## src/rtl/noc_input_unit_pkg.sv

```systemverilog
// Shared NoC input-unit definitions: output port codes, flit types, FSM states.
// Optional NOC_IU_ERR_CHK_EN protocol checking lives in noc_input_unit.
package noc_input_unit_pkg;

    localparam logic [2:0] EMPTY          = 3'd7;
    localparam logic [2:0] OUT_LOCAL_PORT = 3'd0;
    localparam logic [2:0] OUT_X1_PORT    = 3'd1;
    localparam logic [2:0] OUT_Y1_PORT    = 3'd2;

    localparam logic [1:0] FT_BODY   = 2'b00;
    localparam logic [1:0] FT_HEAD   = 2'b01;
    localparam logic [1:0] FT_TAIL   = 2'b10;
    localparam logic [1:0] FT_SINGLE = 2'b11;

    typedef enum logic [1:0] {
        IDLE,
        ROUTE,
        ACTIVE
    } iu_state_e;

    function automatic logic is_head(input logic [1:0] t);
        return (t == FT_HEAD) || (t == FT_SINGLE);
    endfunction

    function automatic logic is_tail(input logic [1:0] t);
        return (t == FT_TAIL) || (t == FT_SINGLE);
    endfunction

    // X is resolved before Y (dimension-ordered routing).
    function automatic logic [2:0] route_port(
        input logic       dx,
        input logic [1:0] dy,
        input logic       lx,
        input logic [1:0] ly
    );
        if (dx != lx) begin
            return OUT_X1_PORT;
        end
        if (dy != ly) begin
            return OUT_Y1_PORT;
        end
        return OUT_LOCAL_PORT;
    endfunction

endpackage

```

## src/rtl/noc_flit_fifo.sv

```systemverilog
// Flit FIFO with wrap-bit pointers; full/empty come from the pointers alone.
// Push is refused when full regardless of a same-cycle pop.
module noc_flit_fifo #(
    parameter int FLIT_W = 32,
    parameter int DEPTH  = 4
) (
    input  logic              clk,
    input  logic              rst_n,
    input  logic              push_i,
    input  logic              pop_i,
    input  logic [FLIT_W-1:0] wdata_i,
    output logic [FLIT_W-1:0] rdata_o,
    output logic              full_o,
    output logic              empty_o
);

    localparam int AW = $clog2(DEPTH);

    logic [AW:0]       wptr_q;
    logic [AW:0]       rptr_q;
    logic [FLIT_W-1:0] mem_q [DEPTH];
    logic              do_push;
    logic              do_pop;

    assign full_o  = (wptr_q[AW] != rptr_q[AW])
                  && (wptr_q[AW-1:0] == rptr_q[AW-1:0]);
    assign empty_o = (wptr_q == rptr_q);
    assign do_push = push_i && !full_o;
    assign do_pop  = pop_i && !empty_o;
    assign rdata_o = mem_q[rptr_q[AW-1:0]];

    always_ff @(posedge clk or negedge rst_n) begin
        if (!rst_n) begin
            wptr_q <= '0;
            rptr_q <= '0;
        end else begin
            if (do_push) begin
                wptr_q <= wptr_q + {{AW{1'b0}}, 1'b1};
            end
            if (do_pop) begin
                rptr_q <= rptr_q + {{AW{1'b0}}, 1'b1};
            end
        end
    end

    always_ff @(posedge clk or negedge rst_n) begin
        if (!rst_n) begin
            for (int i = 0; i < DEPTH; i++) begin
                mem_q[i] <= '0;
            end
        end else if (do_push) begin
            mem_q[wptr_q[AW-1:0]] <= wdata_i;
        end
    end

endmodule

```

## src/rtl/noc_input_unit.sv

```systemverilog
// NoC router input unit: flit FIFO, route compute and per-packet FSM.
// Define NOC_IU_ERR_CHK_EN to drop stray body/tail flits and flag errors.
module noc_input_unit
    import noc_input_unit_pkg::*;
#(
    parameter int         FLIT_W  = 32,
    parameter int         DEPTH   = 4,
    parameter logic       LOCAL_X = 1'b0,
    parameter logic [1:0] LOCAL_Y = 2'b00
) (
    input  logic              clk,
    input  logic              rst_n,
    input  logic              en,
    input  logic              in_valid,
    input  logic [FLIT_W-1:0] in_flit,
    output logic              in_ready,
    output logic [2:0]        dst,
    output logic              dst_en,
    input  logic              grant,
    output logic              out_valid,
    output logic [FLIT_W-1:0] out_flit,
    output logic              err
);

    logic [FLIT_W-1:0] front;
    logic              full;
    logic              empty;
    logic              push;
    logic              pop;
    logic [1:0]        ftype;

    iu_state_e         state_q, state_d;
    logic [2:0]        dst_q, dst_d;
    logic              dst_en_q, dst_en_d;
    logic              ov_q, ov_d;
    logic [FLIT_W-1:0] of_q, of_d;

    assign in_ready = !full;
    assign push     = in_valid && !full;
    assign ftype    = front[FLIT_W-1 -: 2];

    noc_flit_fifo #(
        .FLIT_W (FLIT_W),
        .DEPTH  (DEPTH)
    ) u_fifo (
        .clk     (clk),
        .rst_n   (rst_n),
        .push_i  (push),
        .pop_i   (pop),
        .wdata_i (in_flit),
        .rdata_o (front),
        .full_o  (full),
        .empty_o (empty)
    );

`ifdef NOC_IU_ERR_CHK_EN
    logic err_q, err_d;
`endif

    always_comb begin
        state_d  = state_q;
        dst_d    = dst_q;
        dst_en_d = 1'b0;
        ov_d     = 1'b0;
        of_d     = of_q;
        pop      = 1'b0;
`ifdef NOC_IU_ERR_CHK_EN
        err_d    = err_q;
`endif
        if (en) begin
            unique case (state_q)
                IDLE: begin
                    if (!empty && is_head(ftype)) begin
                        state_d  = ROUTE;
                        dst_d    = route_port(front[FLIT_W-3],
                                              front[FLIT_W-4 -: 2],
                                              LOCAL_X, LOCAL_Y);
                        dst_en_d = 1'b1;
                    end
`ifdef NOC_IU_ERR_CHK_EN
                    else if (!empty) begin
                        pop   = 1'b1;
                        err_d = 1'b1;
                    end
`endif
                end
                ROUTE: begin
                    state_d = ACTIVE;
                end
                ACTIVE: begin
                    if (grant && !empty) begin
                        pop  = 1'b1;
                        ov_d = 1'b1;
                        of_d = front;
`ifdef NOC_IU_ERR_CHK_EN
                        if (is_head(ftype)) begin
                            err_d = 1'b1;
                        end
`endif
                        if (is_tail(ftype)) begin
                            state_d = IDLE;
                            dst_d   = EMPTY;
                        end
                    end
                end
                default: begin
                    state_d = IDLE;
                    dst_d   = EMPTY;
                end
            endcase
        end
    end

    always_ff @(posedge clk or negedge rst_n) begin
        if (!rst_n) begin
            state_q  <= IDLE;
            dst_q    <= EMPTY;
            dst_en_q <= 1'b0;
            ov_q     <= 1'b0;
            of_q     <= '0;
        end else begin
            state_q  <= state_d;
            dst_q    <= dst_d;
            dst_en_q <= dst_en_d;
            ov_q     <= ov_d;
            of_q     <= of_d;
        end
    end

`ifdef NOC_IU_ERR_CHK_EN
    always_ff @(posedge clk or negedge rst_n) begin
        if (!rst_n) begin
            err_q <= 1'b0;
        end else begin
            err_q <= err_d;
        end
    end
    assign err = err_q;
`else
    assign err = 1'b0;
`endif

    assign dst       = dst_q;
    assign dst_en    = dst_en_q;
    assign out_valid = ov_q;
    assign out_flit  = of_q;

endmodule

```

## config.mk

```make
export PLATFORM = ihp-sg13g2
export DESIGN_NAME = noc_input_unit
export DESIGN_NICKNAME = d
export VERILOG_FILES = /design/src/rtl/noc_input_unit_pkg.sv /design/src/rtl/noc_flit_fifo.sv /design/src/rtl/noc_input_unit.sv
export SDC_FILE = /design/constraint.sdc
export NUM_CORES = 1
export LEC_CHECK = 0
export BUFFER_PORTS_ARGS = -buffer_cell sg13g2_buf_2
export CAP_MARGIN = 20
export CORE_ASPECT_RATIO = 1.75
export CORE_MARGIN = 17
export CORE_UTILIZATION = 30
export CTS_BUF_LIST = sg13g2_buf_8
export CTS_CLUSTER_SIZE = 6
export DETAILED_ROUTE_END_ITERATION = 12
export MAX_ROUTING_LAYER = Metal4
export SLEW_MARGIN = 15
export SYNTH_ARGS = -nofsm -noshare
export SYNTH_HDL_FRONTEND = slang
export SYNTH_SLANG_ARGS = --single-unit
```

## constraint.sdc

```tcl
create_clock -name clk -period 1.3 [get_ports clk]
set_input_delay 0.26 -clock clk [delete_from_list [all_inputs] [get_ports clk]]
set_output_delay 0.26 -clock clk [all_outputs]
set_load 0.01 [all_outputs]
```

# Word level (Yosys, flattened, before mapping)
# Index checks and enable logic that the tools add are counted.
classes:
  n_bitwise: 3
  n_reduce_logical: 16
  order_cmp: 3
  n_mux: 33
  eq_ne: 11
  add_sub_neg: 2
op_table:
  columns: ["operator", "n"]
  rows:
  - ["128-bit bitwise mux", 1]
  - ["32-bit two-way mux", 3]
  - ["32-bit binary-select mux with 2-bit select", 1]
  - ["32-bit demux with 2-bit select", 1]
  - ["3-bit two-way mux", 7]
  - ["1-bit two-way mux", 15]
  - ["3-bit one-hot mux with 3 select lines", 1]
  - ["1-bit logical AND", 7]
  - ["3-bit by 1-bit adder with 3-bit output, second input constant", 2]
  - ["2-bit equality test, second input constant", 3]
  - ["3-bit >= comparator, second input constant", 2]
  - ["2-bit two-way mux", 3]
  - ["2-bit != test, second input constant", 3]
  - ["2-bit NOT with 3-bit output", 2]
  - ["2-bit one-hot mux with 3 select lines", 1]
  - ["5-bit AND reduction", 1]
  - ["2-bit by 1-bit equality test with 1-bit output, second input constant", 2]
  - ["4-bit AND reduction", 1]
  - ["3-bit equality test", 1]
  - ["3-bit by 1-bit < comparator with 1-bit output, second input constant", 1]
  - ["3-bit AND reduction", 1]
  - ["2-bit equality test", 1]
  - ["1-bit logical NOT", 2]
  - ["2-bit logical NOT", 1]
  - ["other kinds (4)", 5]
totals:
  out_inout_bits: 39
  inputBits: 37
  wordCells: 79
  reg_bits: 173

# Logic depth before layout (Yosys ltp)
# Gate-level depths: netlist (run 1).
logic_depth:
  depth_word: 18
  ltp_mapped: 8
  mapped_depth_nobuf: 5

# Hierarchy
# Synthesis (run 1) repeated with hierarchy kept, for this count alone.
unflattened:
  hier_cells: 456
  area_unflattened_um2: 13657.0
by_module_without_submodules:
  columns: ["module", "seq_area_each_um2", "area_per_inst_um2", "cells_each", "n_inst"]
  rows:
  - ["noc_flit_fifo", 6564.5, 10741.2, 350, 1]
  - ["noc_input_unit", 1910.6, 2915.7, 106, 1]

# Least setup slack after synthesis (run 1)
# OpenSTA, ideal clock, no wires.
synth_timing:
  path_type: "register to register"
  from: "register u_fifo.rptr_q[0]"
  to: "register u_fifo.mem_q[64] (netlist name)"
  required_time_ns: 1.183
  stages_incl_launch_ff: 9
  t_arrival_ns: 1.158
  path_slack_ns: 0.024
  setup_time_ns: 0.117
  n_path_buf: 3
  synth_period_minus_slack_ns: 1.276
  path_cell_list: "dfrbpq_1 buf_16 xnor2_1 nand3b_1 and3_2 nor2b_1 buf_8 buf_16 mux2_1"
synth_between:
  elab_chain_cells: 5
synth_rtl:
  columns: ["item", "line", "source"]
  rows:
  - ["start: declaration", "noc_flit_fifo.sv:20", "logic [AW:0] rptr_q;"]
  - ["start signal: assignment", "noc_flit_fifo.sv:41", "rptr_q <= rptr_q + {{AW{1'b0}}, 1'b1};"]
  - ["2-bit equality test (*)", "noc_flit_fifo.sv:26", "&& (wptr_q[AW-1:0] == rptr_q[AW-1:0]);"]
  - ["1-bit logical AND (*)", "noc_flit_fifo.sv:26", null]
  - ["1-bit logical NOT (*)", null, null]
  - ["via in_ready", "noc_input_unit.sv:16", "output logic in_ready,"]
  - ["1-bit logical AND", "noc_input_unit.sv:39", "assign push = in_valid && !full;"]
  - ["1-bit logical AND (*)", "noc_flit_fifo.sv:28", "assign do_push = push_i && !full_o;"]
  - ["end signal: indexed assignment", "noc_flit_fifo.sv:52", "mem_q[wptr_q[AW-1:0]] <= wdata_i;"]
  - ["end: declaration", "noc_flit_fifo.sv:21", "logic [FLIT_W-1:0] mem_q [DEPTH];"]
# Mark *: on every way through the listed nets, which the timed path passes. The rest lies on a longest branch.
# A chain may end at the register's enable or synchronous reset.

# Worst setup path in the final report (run 1)
layout_timing:
  from: "register u_fifo.rptr_q[2]"
  to: "register u_fifo.mem_q[108] (netlist name)"
layout_between:
  elab_chain_cells: 5
layout_rtl:
  columns: ["item", "line", "source"]
  rows:
  - ["1-bit != test (*)", "noc_flit_fifo.sv:25", "assign full_o = (wptr_q[AW] != rptr_q[AW])"]
  - ["1-bit logical AND (*)", "noc_flit_fifo.sv:26", null]
  - ["1-bit logical NOT (*)", "noc_flit_fifo.sv:28, noc_input_unit.sv:39", null]
  - ["1-bit logical AND", "noc_input_unit.sv:39", null]
  - ["1-bit logical AND (*)", "noc_flit_fifo.sv:28", null]
# Every way passes the cells marked *; elsewhere a longest branch is shown, timed or not.

==> results.toml, run 1 <==
[logic_synthesis]
synth_mux_area_share_pct = 30.2
avgSynthCellArea_um2 = 30.7
synth-simple-area-share_pct = 1.88
synth_xor_xnor_area_share_pct = 0.953
syn_inst = 447
ys_ff_latch = 173
syn_area_um2 = 13700
synth_comb_area_leader = "multiplexers"
synth_fp_nets = 484
ys_types = 30
synth_warnings = 1
synth_compound_gate_area_share_pct = 0.582
yosysSeqAreaShare_pct = 61.8

[clock_network]
root_buffer = "buf_8"
cts_hold_buf = 0
htreeDepth = 5
cts_tree = "done"
numCtsBuffers = 49
clockBufferDepth = 3
cts.clk_slew.worst_paths_ps = 30
clk_latency_ps = 300
cts.sinks = 173

[layout]
stdcell_count = 635
diodes = 0
area_delta_synth_final_pct = 17.6
fillers = 2745
nets = 661
drive_gt1_share_pct = 29.8

[placed_design]
placedCellCount = 568
post-place-ws_ps = -48.4
portBuffers = 74
dpl.hpwl_um = 18200
place.gp.congestion = 0.585

[detailed_routing]
viasPerCell = 6.75
drtIter0Drc = 234
wl_metal4_um = 326
wl_metal3_um = 10400
routedLengthmetal2_um = 13500
ant_nets = 0
dr.pass1.iters = 4
dr_total_vias = 4284
wl_um = 24200
route.detailed.drc = 0
wl_per_cell_um = 38.1

[floorplanning]
die-area_um2 = 62000
core_um2 = 45100
die_y_um = 317
start_util_pct = 30.4
die_x_um = 196
ios = 76
row_count = 74
tapCellCount = 0

[power]
peakVddDrop_uv = 11700
p_int_uw = 17700
p_sw_share_pct = 21.0
finalPower_uw = 22400
pwr_density_cell_nw_per_um2 = 1390
combPwrFrac_pct = 27.7
pwr-share-clk_pct = 19.3
leakage_uw = 1.94
seq_power_share_pct = 53.0
p_sw_uw = 4710

[sta]
drv_fanout = 1
slew_violations = 0
fmax_mhz = 810
whs_ps = 172
hold_violations = 0
max_slew_margin_pct = 87.8
layout_setup_ws_ps = 65.2
layout_worst_path_cycle_share_pct = 95.0
grt_setup_unrepaired = "true"
fin_skew_ps = 7.12
finalSetupViolations = 0
min_period_ps = 1230
worstMarginPinSlew_ps = 306

[worst_setup_path]
end_kind = "flip-flop"
cp_slowest_stage_delay_ps = 190
crit_fanout = 6
cpMaxStageDelayCell = "dfrbpq_2"
cp.required_ps = 1480
crit_arrival_ps = 1420
worstSetupPathType = "flip-flop to flip-flop"
start_kind = "flip-flop"
path_buf_inv = 3
critical-path-top-delay-family = "buffers and inverters"
path_cells = "xnor2_1 -> nand3b_1 -> buf_2 -> nand2_2 -> nor3_2 -> buf_8 -> buf_4 -> mux2_1"

[global_route]
grt-busiest-layer = "Metal2"
grt_max_degree = 17
overflow = 0
grt_util_metal4_pct = 0
grt_usage_pct = 7.35
grt_pass1_vias = 4894
grt_pass1_wl_um = 37300
globalRoutemetal2Util_pct = 13.8
grt_use_metal3_pct = 8.05
antenna_found_initial = 0

[run]
cap_violations = 0

[status]
status = "complete, but fails checks"
violations = "fanout limit"

[hold_path]
hold_class = "input port to flip-flop"
-- kinds of logic after synthesis --
logic type / after synthesis
AOI/OAI and AO/OA: 8
other: 1
DFF: 173
muxes: 193
xor gates and xnor gates: 9
buffers and inverters: 37
and+or+nand+nor: 26
-- power by group through the flow --
stage | Combinational [uW] | Sequential [uW] | Clock, uW
finish | 6210 | 11900 | 4330
global route | 6720 | 12100 | 4610
CTS | 6160 | 11900 | 4370
detailed placement | 6100 | 12000 | 0
global placement | 5980 | 11900 | 0
floorplan | 4680 | 11700 | 0
-- metal layers --
layer,share of wire [%],vias to the layer above
Metal1,-,2179
Metal2,56,2065
Metal3,43,40
Metal4,1.3,0
Metal5,0,-
-- state kept, by name, summed over array words and instances (netlist names) --
register and cells:
out_valid 1, dst 3, out_flit 32, state_q 2, u_fifo.rptr_q 3, u_fifo.mem_q 128, dst_en 1, u_fifo.wptr_q 3
-- repair_timing --
action	CTS	global route
pin swaps	0	5
setup endpoints to repair	43	115
gates resized for setup	6	22
setup buffers	1	4
-- cells in the mapped netlist, drive strengths merged --
| cell type | number | share of area, % |
|---|---|---|
| dfrbpq | 173 | 62 |
| mux2 | 161 | 21 |
| mux4 | 32 | 8.9 |
| buf | 31 | 4.3 |
| inv | 6 | 0.24 |
| xnor2 | 6 | 0.64 |
| nand2 | 4 | 0.24 |
| nor2 | 4 | 0.21 |
| and3 | 3 | 0.28 |
| nand3 | 3 | 0.20 |
| nand3b | 3 | 0.28 |
| o21ai | 3 | 0.20 |
| xor2 | 3 | 0.32 |
| a21oi | 2 | 0.13 |
| a22oi | 2 | 0.16 |
| and2 | 2 | 0.13 |
| nand2b | 2 | 0.13 |
| nor3 | 2 | 0.19 |
| a21o | 1 | 0.093 |
| nand4 | 1 | 0.079 |
| nor2b | 1 | 0.066 |
| nor4 | 1 | 0.079 |
| tielo | 1 | 0.053 |
-- path summary, 6_finish.rpt --
kind	start	end	slack, ps	cells past startpoint
worst min-delay path	in_flit[19]	u_fifo.mem_q[19]	170	2
worst max-delay path	u_fifo.rptr_q[2]	u_fifo.mem_q[108]	70	8
worst min register to register	u_fifo.rptr_q[2]	u_fifo.rptr_q[2]	290	1
max in group asynchronous	rst_n	u_fifo.mem_q[9]	630	3
worst max register to register	u_fifo.rptr_q[2]	u_fifo.mem_q[108]	70	8
min in group asynchronous	rst_n	out_flit[2]	220	1
-- area by class of cell --
cell class	instances	area, um2	share of cell area, %
inverters	6	32.7	0.203
flip-flops and latches	173	8480	52.6
tie cells	1	7.26	0.0450
repair buffers	157	1740	10.8
multi-input cells	236	4630	28.7
clock buffers	49	1160	7.17
clock inverters	13	70.8	0.439
-- stage by stage --
stage | util (%) | area (um2) | setup TNS, ps
after floorplan | - | 13700 | 0
after CTS | 35.4 | 16000 | 0
after global routing | 35.7 | 16100 | -0.318
after global placement | 32.6 | 14700 | -606
after detailed placement | 32.6 | 14700 | -1220
final | 35.7 | 16100 | 0
-- cells in the final DEF (no fill, tap or decap), drive strengths merged --
master / n
dfrbpq: 173
and3: 3
inv: 19
nor3: 2
nor2b: 1
o21ai: 3
nand2b: 2
mux2: 161
a21o: 1
nand4: 1
a21oi: 2
xor2: 3
nand3b: 3
tielo: 1
buf: 206
mux4: 32
nor2: 4
a22oi: 2
nand2: 4
nand3: 3
and2: 2
nor4: 1
xnor2: 6
No activity file was read; power rests on OpenSTA's default activity.
==> run 2: changes to the inputs <==
--- a/config.mk
+++ b/config.mk
@@ -5,6 +5,7 @@
 export SDC_FILE = /design/constraint.sdc
 export NUM_CORES = 1
 export LEC_CHECK = 0
+export ABC_AREA = 1
 export BUFFER_PORTS_ARGS = -buffer_cell sg13g2_buf_2
 export CAP_MARGIN = 20
 export CORE_ASPECT_RATIO = 1.75
==> run 2 against run 1 <==
The run still ends with fanout limit unresolved. Sequential share of layout area down 1.6 points. Hold slack worse by 45 ps. Die area rose by 2.3%. Cell count rose by 58%. Utilization grew 0.24 points. Critical path type is now flip-flop to primary output. Critical endpoint is now in_ready. Largest power group unchanged.
==> results.toml, run 2 <==
[logic_synthesis]
ys_top_cells_by_count = "dfrbpq_1 (173), nand2_1 (150), o21ai_1 (135), nand2b_1 (57), inv_1 (54)"
ys_types = 24
yosys-top-cells-area = "dfrbpq_1 (60%), o21ai_1 (8.7%), nand2_1 (7.7%)"
syn_area_um2 = 14100
yosysSeqAreaShare_pct = 60.2
synth_warnings = 1
synth_fp_nets = 817
yosysTopAreaCellShare_pct = 60.2
yosysMostFrequentCell = "dfrbpq_1"
syn_inst = 780
ys_ff_latch = 173
synth_largest_area_cell = "dfrbpq_1"
synth_ff_type = "dfrbpq_1"
avgSynthCellArea_um2 = 18.0

[sta]
finalSetupViolations = 0
whs_ps = 127
slew_violations = 0
finalSetupTns_ps = 0
min_period_ps = 1280
max_slew_margin_pct = 90.5
fmax_mhz = 782
hold_violations = 0
worstMarginPinSlew_ps = 237
grt_setup_unrepaired = "true"
drv_fanout = 1
fin_skew_ps = 6.83
layout_worst_path_cycle_share_pct = 98.4

[worst_setup_path]
crit_fanout = 2
ff2ff_setup_slack_ps = 60
end_kind = "primary output"
rr_startpoint = "u_fifo.rptr_q[0]"
reg2reg_depth = 10
r2r_end = "out_flit[12]"
worstSetupPathType = "flip-flop to primary output"
start_kind = "flip-flop"
crit_arrival_ps = 1020
cp.required_ps = 1040

[detailed_routing]
wl_metal4_um = 954
ant_nets = 0
dr.pass1.iters = 5
viasPerCell = 6.11
wl_um = 27800
wl_metal3_um = 11000
drtIter0Drc = 380
routedLengthmetal2_um = 15800
wl_per_cell_um = 27.8
dr_total_vias = 6120
route.detailed.drc = 0

[placed_design]
dpl.hpwl_um = 20800
portBuffers = 74
place.gp.congestion = 0.572
placedCellCount = 932

[clock_network]
cts_tree = "done"
clockBufferDepth = 3
root_buffer = "buf_8"
cts.clk_slew.worst_paths_ps = 30
htreeDepth = 5
clk_latency_ps = 310
cts_hold_buf = 0
cts.sinks = 173
numCtsBuffers = 49

[global_route]
overflow = 0
grt_pass1_vias = 6164
antenna_found_initial = 0
grt_usage_pct = 8.16
grt_max_degree = 17
grt_pass1_wl_um = 42500

[layout]
fin_util_pct = 36.0
largest_reg_flops = 128
stdcell_count = 1001
area_delta_synth_final_pct = 18.2
max_flop_register = "u_fifo.mem_q"
final_cell_mix = "dfrbpq_1 (168), nand2_1 (149), o21ai_1 (135)"
final_common_cell = "dfrbpq_1"
diodes = 0
nets = 1027
fillers = 2949
multi_input_area_um2 = 4470
drive_gt1_share_pct = 19.6
final-seq-area_um2 = 8480

[floorplanning]
core_um2 = 46300
tapCellCount = 0
die_x_um = 198
ios = 76
start_util_pct = 30.4
die-area_um2 = 63400
die_y_um = 321
row_count = 75

[power]
pwr_density_cell_nw_per_um2 = 1270
peakVddDrop_uv = 18600
leakage_uw = 1.95
finalPower_uw = 21200

[run]
cap_violations = 0

[status]
violations = "fanout limit"
status = "complete, but fails checks"

[hold_path]
hold_path_end = "state_q[0]"
hold_depth = 2
hold_class = "input port to flip-flop"
min_from = "en"
## run 2: logic make-up (layout without fill, tap and decap cells)
group	count (synthesis)	in the layout	synth area share [%]
compound gates	222	222	15.4
xor+xnor	8	8	0.825
buf+inv	107	328	7.99
flops	173	173	60.2
mux	3	3	0.387
other cells	1	1	0.0516
simple gates	266	266	15.1
## run 2: how the worst max path moves through the flow
stage,slack [ps],cells past startpoint,to,startpoint
after global placement,-20,8,out_flit[19],u_fifo.rptr_q[0]
after floorplan,220,10,u_fifo.mem_q[70],u_fifo.rptr_q[0]
after CTS,0.4,4,in_ready,u_fifo.wptr_q[0]
after detailed placement,-20,8,out_flit[19],u_fifo.rptr_q[0]
after global routing,-60,5,in_ready,u_fifo.rptr_q[2]
final,20,5,in_ready,u_fifo.rptr_q[2]
## run 2: layer usage
layer | track usage [%] | part of all wire [%] | vias to the layer above
Metal2 | 16.0 | 57 | 2818
Metal5 | - | 0 | -
Metal3 | 8.37 | 40 | 136
Metal4 | 0.0621 | 3.4 | 0
Metal1 | - | - | 3166
## run 2: per-stage QoR
step	area [um2]	worst slack, ps
detailed placement	15300	-17.4
floorplan	14100	218
global placement	15300	-17.7
global route	16600	-56.5
finish	16600	21.4
CTS	16500	0.449
## run 2: power breakdown
| group | internal (uW) | switching, uW |
|---|---|---|
| Clock | 2790 | 1580 |
| Combinational | 2510 | 3020 |
| Sequential | 10500 | 771 |
| Total | 15800 | 5370 |
## run 2: critical path, stage by stage (launching register included)
cell and delay, ps:
dfrbpq_2 190, xnor2_1 120, inv_1 70, nand3_1 120, buf_2 130, buf_8 80
## run 2: what timing repair did
item / 4_1_cts / 5_1_grt
pin swaps: 4 / 3
gates resized for setup: 4 / 22
setup endpoints to repair: 5 / 94
setup buffers: 2 / 5
## run 2: cell type report
cell class / instances / share of cell area (%)
inverter: 54 / 1.79
sequential: 173 / 51.0
tie: 1 / 0.0436
timing repair buffer: 212 / 13.0
multi-input combinational: 499 / 26.9
clock buffer: 49 / 6.95
clock inverter: 13 / 0.425
==> run 3: changes to the inputs <==
--- a/config.mk
+++ b/config.mk
@@ -18,4 +18,5 @@
 export SLEW_MARGIN = 15
 export SYNTH_ARGS = -nofsm -noshare
 export SYNTH_HDL_FRONTEND = slang
+export SYNTH_HIERARCHICAL = 1
 export SYNTH_SLANG_ARGS = --single-unit
==> constraint.sdc (replaced) <==
create_clock -name clk -period 1.3 [get_ports clk]
set_input_delay 0.26 -clock clk [delete_from_list [all_inputs] [get_ports clk]]
set_output_delay 0.26 -clock clk [all_outputs]
set_load 0.02 [all_outputs]
==> run 3 against run 2 <==
Utilization is 1.4 points higher. Critical endpoint is now u_fifo/mem_q[0]. Critical path depth is 6 higher. The run ends with fanout limit, setup timing unresolved. Synthesized cell count is 21% higher. Clock power is 1% higher. Cell area is 19% higher. Sequential share of layout area is 8.1 points lower. Hold slack worse by 30 ps.
==> results.toml, run 3 <==
[layout]
fin_util_pct = 37.4
drive_gt1_share_pct = 36.4
max_flop_register = "u_fifo/mem_q"
final_common_cell = "nand2_2"
area_delta_synth_final_pct = 22.7
fillers = 3358
post-route-cell-area_um2 = 19800
nets = 1225
diodes = 0
largest_reg_flops = 128
final_cell_mix = "nand2_2 (175), dfrbpq_1 (168), nand2_1 (135)"

[sta]
whs_ps = 96.8
layout_worst_path_cycle_share_pct = 100
fmax_mhz = 767
slew_violations = 0
hold_violations = 0
min_period_ps = 1300
layout_setup_ws_ps = -3.13
finalSetupViolations = 1
finalSetupTns_ps = -3.13
worstMarginPinSlew_ps = 251
drv_fanout = 1
max_slew_margin_pct = 90.0
grt_setup_unrepaired = "true"
fin_skew_ps = 8.69

[run]
cap_violations = 0

[detailed_routing]
dr.pass1.iters = 4
ant_nets = 0
dr_total_vias = 7809
drtIter0Drc = 499
wl_metal4_um = 2040
wl_metal3_um = 13600
route.detailed.drc = 0
routedLengthmetal2_um = 20700
wl_um = 36300
viasPerCell = 6.51
wl_per_cell_um = 30.3
highest_layer = "Metal4"

[global_route]
grt_max_degree = 17
antenna_found_initial = 0
overflow = 0
grt_pass1_vias = 7586
grt_pass1_wl_um = 54500
grt_usage_pct = 9.36

[status]
status = "complete, but fails checks"
violations = "fanout limit, setup timing"

[logic_synthesis]
syn_area_um2 = 16100
syn_inst = 946
synth_ff_type = "dfrbpq_1"
ys_types = 23
yosysMostFrequentCell = "nand2_1"
yosysTopAreaCellShare_pct = 52.6
yosysSeqAreaShare_pct = 52.6
ys_top_cells_by_count = "nand2_1 (189), dfrbpq_1 (173), nand4_1 (128), nand2_2 (121), o21ai_1 (98)"
yosys-top-cells-area = "dfrbpq_1 (53%), nand4_1 (8.7%), nand2_1 (8.5%)"
avgSynthCellArea_um2 = 17.0
synth_largest_area_cell = "dfrbpq_1"
synth_fp_nets = 983
ys_ff_latch = 173
synth_warnings = 4

[clock_network]
cts_tree = "done"
clk_latency_ps = 320
cts.clk_slew.worst_paths_ps = 30
root_buffer = "buf_8"
cts.sinks = 173
numCtsBuffers = 49
htreeDepth = 5
clockBufferDepth = 3
cts_hold_buf = 0

[power]
pwr_density_cell_nw_per_um2 = 1260
peakVddDrop_uv = 24000
leakage_uw = 2.20

[floorplanning]
die-area_um2 = 71200
die_y_um = 341
tapCellCount = 0
die_x_um = 209
start_util_pct = 30.5
ios = 76
core_um2 = 52800
row_count = 80

[worst_setup_path]
start_kind = "flip-flop"
cp.required_ps = 1490
end_kind = "flip-flop"
crit_arrival_ps = 1490
worstSetupPathType = "flip-flop to flip-flop"
crit_fanout = 8

[placed_design]
place.gp.congestion = 0.583
portBuffers = 74
dpl.hpwl_um = 27500
postPlaceCellArea_um2 = 17500

[hold_path]
hold_class = "input port to flip-flop"
==> run 3: final timing paths <==
check	start	cells after the start	to	slack (ps)
max	u_fifo/wptr_q[1]	11	u_fifo/mem_q[0]	-3
max in group asynchronous	rst_n	5	u_fifo/mem_q[31]	520
min	en	2	state_q[0]	100
min in group asynchronous	rst_n	1	u_fifo/mem_q[40]	200
min reg2reg	u_fifo/mem_q[61]	2	u_fifo/mem_q[61]	290
max reg2reg	u_fifo/wptr_q[1]	11	u_fifo/mem_q[0]	-3
==> run 3: cell type report <==
cell class	instances	area, um2	area share, %
multi-input cells	637	6130	31.0
clock inverters	13	70.8	0.358
tie cells	1	7.26	0.0367
clock buffers	49	1160	5.85
repair buffers	279	3660	18.5
flip-flops and latches	173	8480	42.9
inverters	47	269	1.36
==> run 3: cells by family after synthesis <==
group | count (synthesis) | synth area share, %
DFF | 173 | 52.6
buffers and inverters | 135 | 10.6
other | 1 | 0.0451
and+or+nand+nor | 496 | 28.2
xor gates and xnor gates | 7 | 0.631
AOI/OAI and AO/OA | 134 | 7.90
==> run 3: metrics by stage <==
step	total power, uW	setup slack, ps	std cells
2_1_floorplan	17200	1.63	946
4_1_cts	24000	-12.6	1183
3_5_place_dp	19500	-27.8	1121
6_report	25000	-3.13	1199
3_3_place_gp	19400	-4.65	1120
5_1_grt	26300	-99.1	1199
==> run 3: critical path, stage by stage, from the launching register on <==
cell and delay [ps]:
dfrbpq_1 190, xnor2_1 120, nand3_1 90, inv_2 50, buf_1 80, nor2b_2 80
buf_2 100, buf_8 80, buf_8 80, buf_4 110, nand4_1 150, nand2_1 70
==> run 3: timing repair <==
action                                  CTS  global route
setup buffers                             0            17
endpoints found under the setup margin   14           158
pin swaps                                 2            15
gates resized for setup                  11           131
==> run 3: metal layers <==
layer / global-route usage [%] / vias to the layer above
Metal5: - / -
Metal1: - / 3847
Metal4: 0.216 / 0
Metal2: 19.1 / 3667
Metal3: 8.88 / 295
==> run 3: report_power, final <==
part	internal, uW	total, uW	switching [uW]
logic	3960	8940	4980
clock network	2790	4420	1630
registers	10600	11600	963
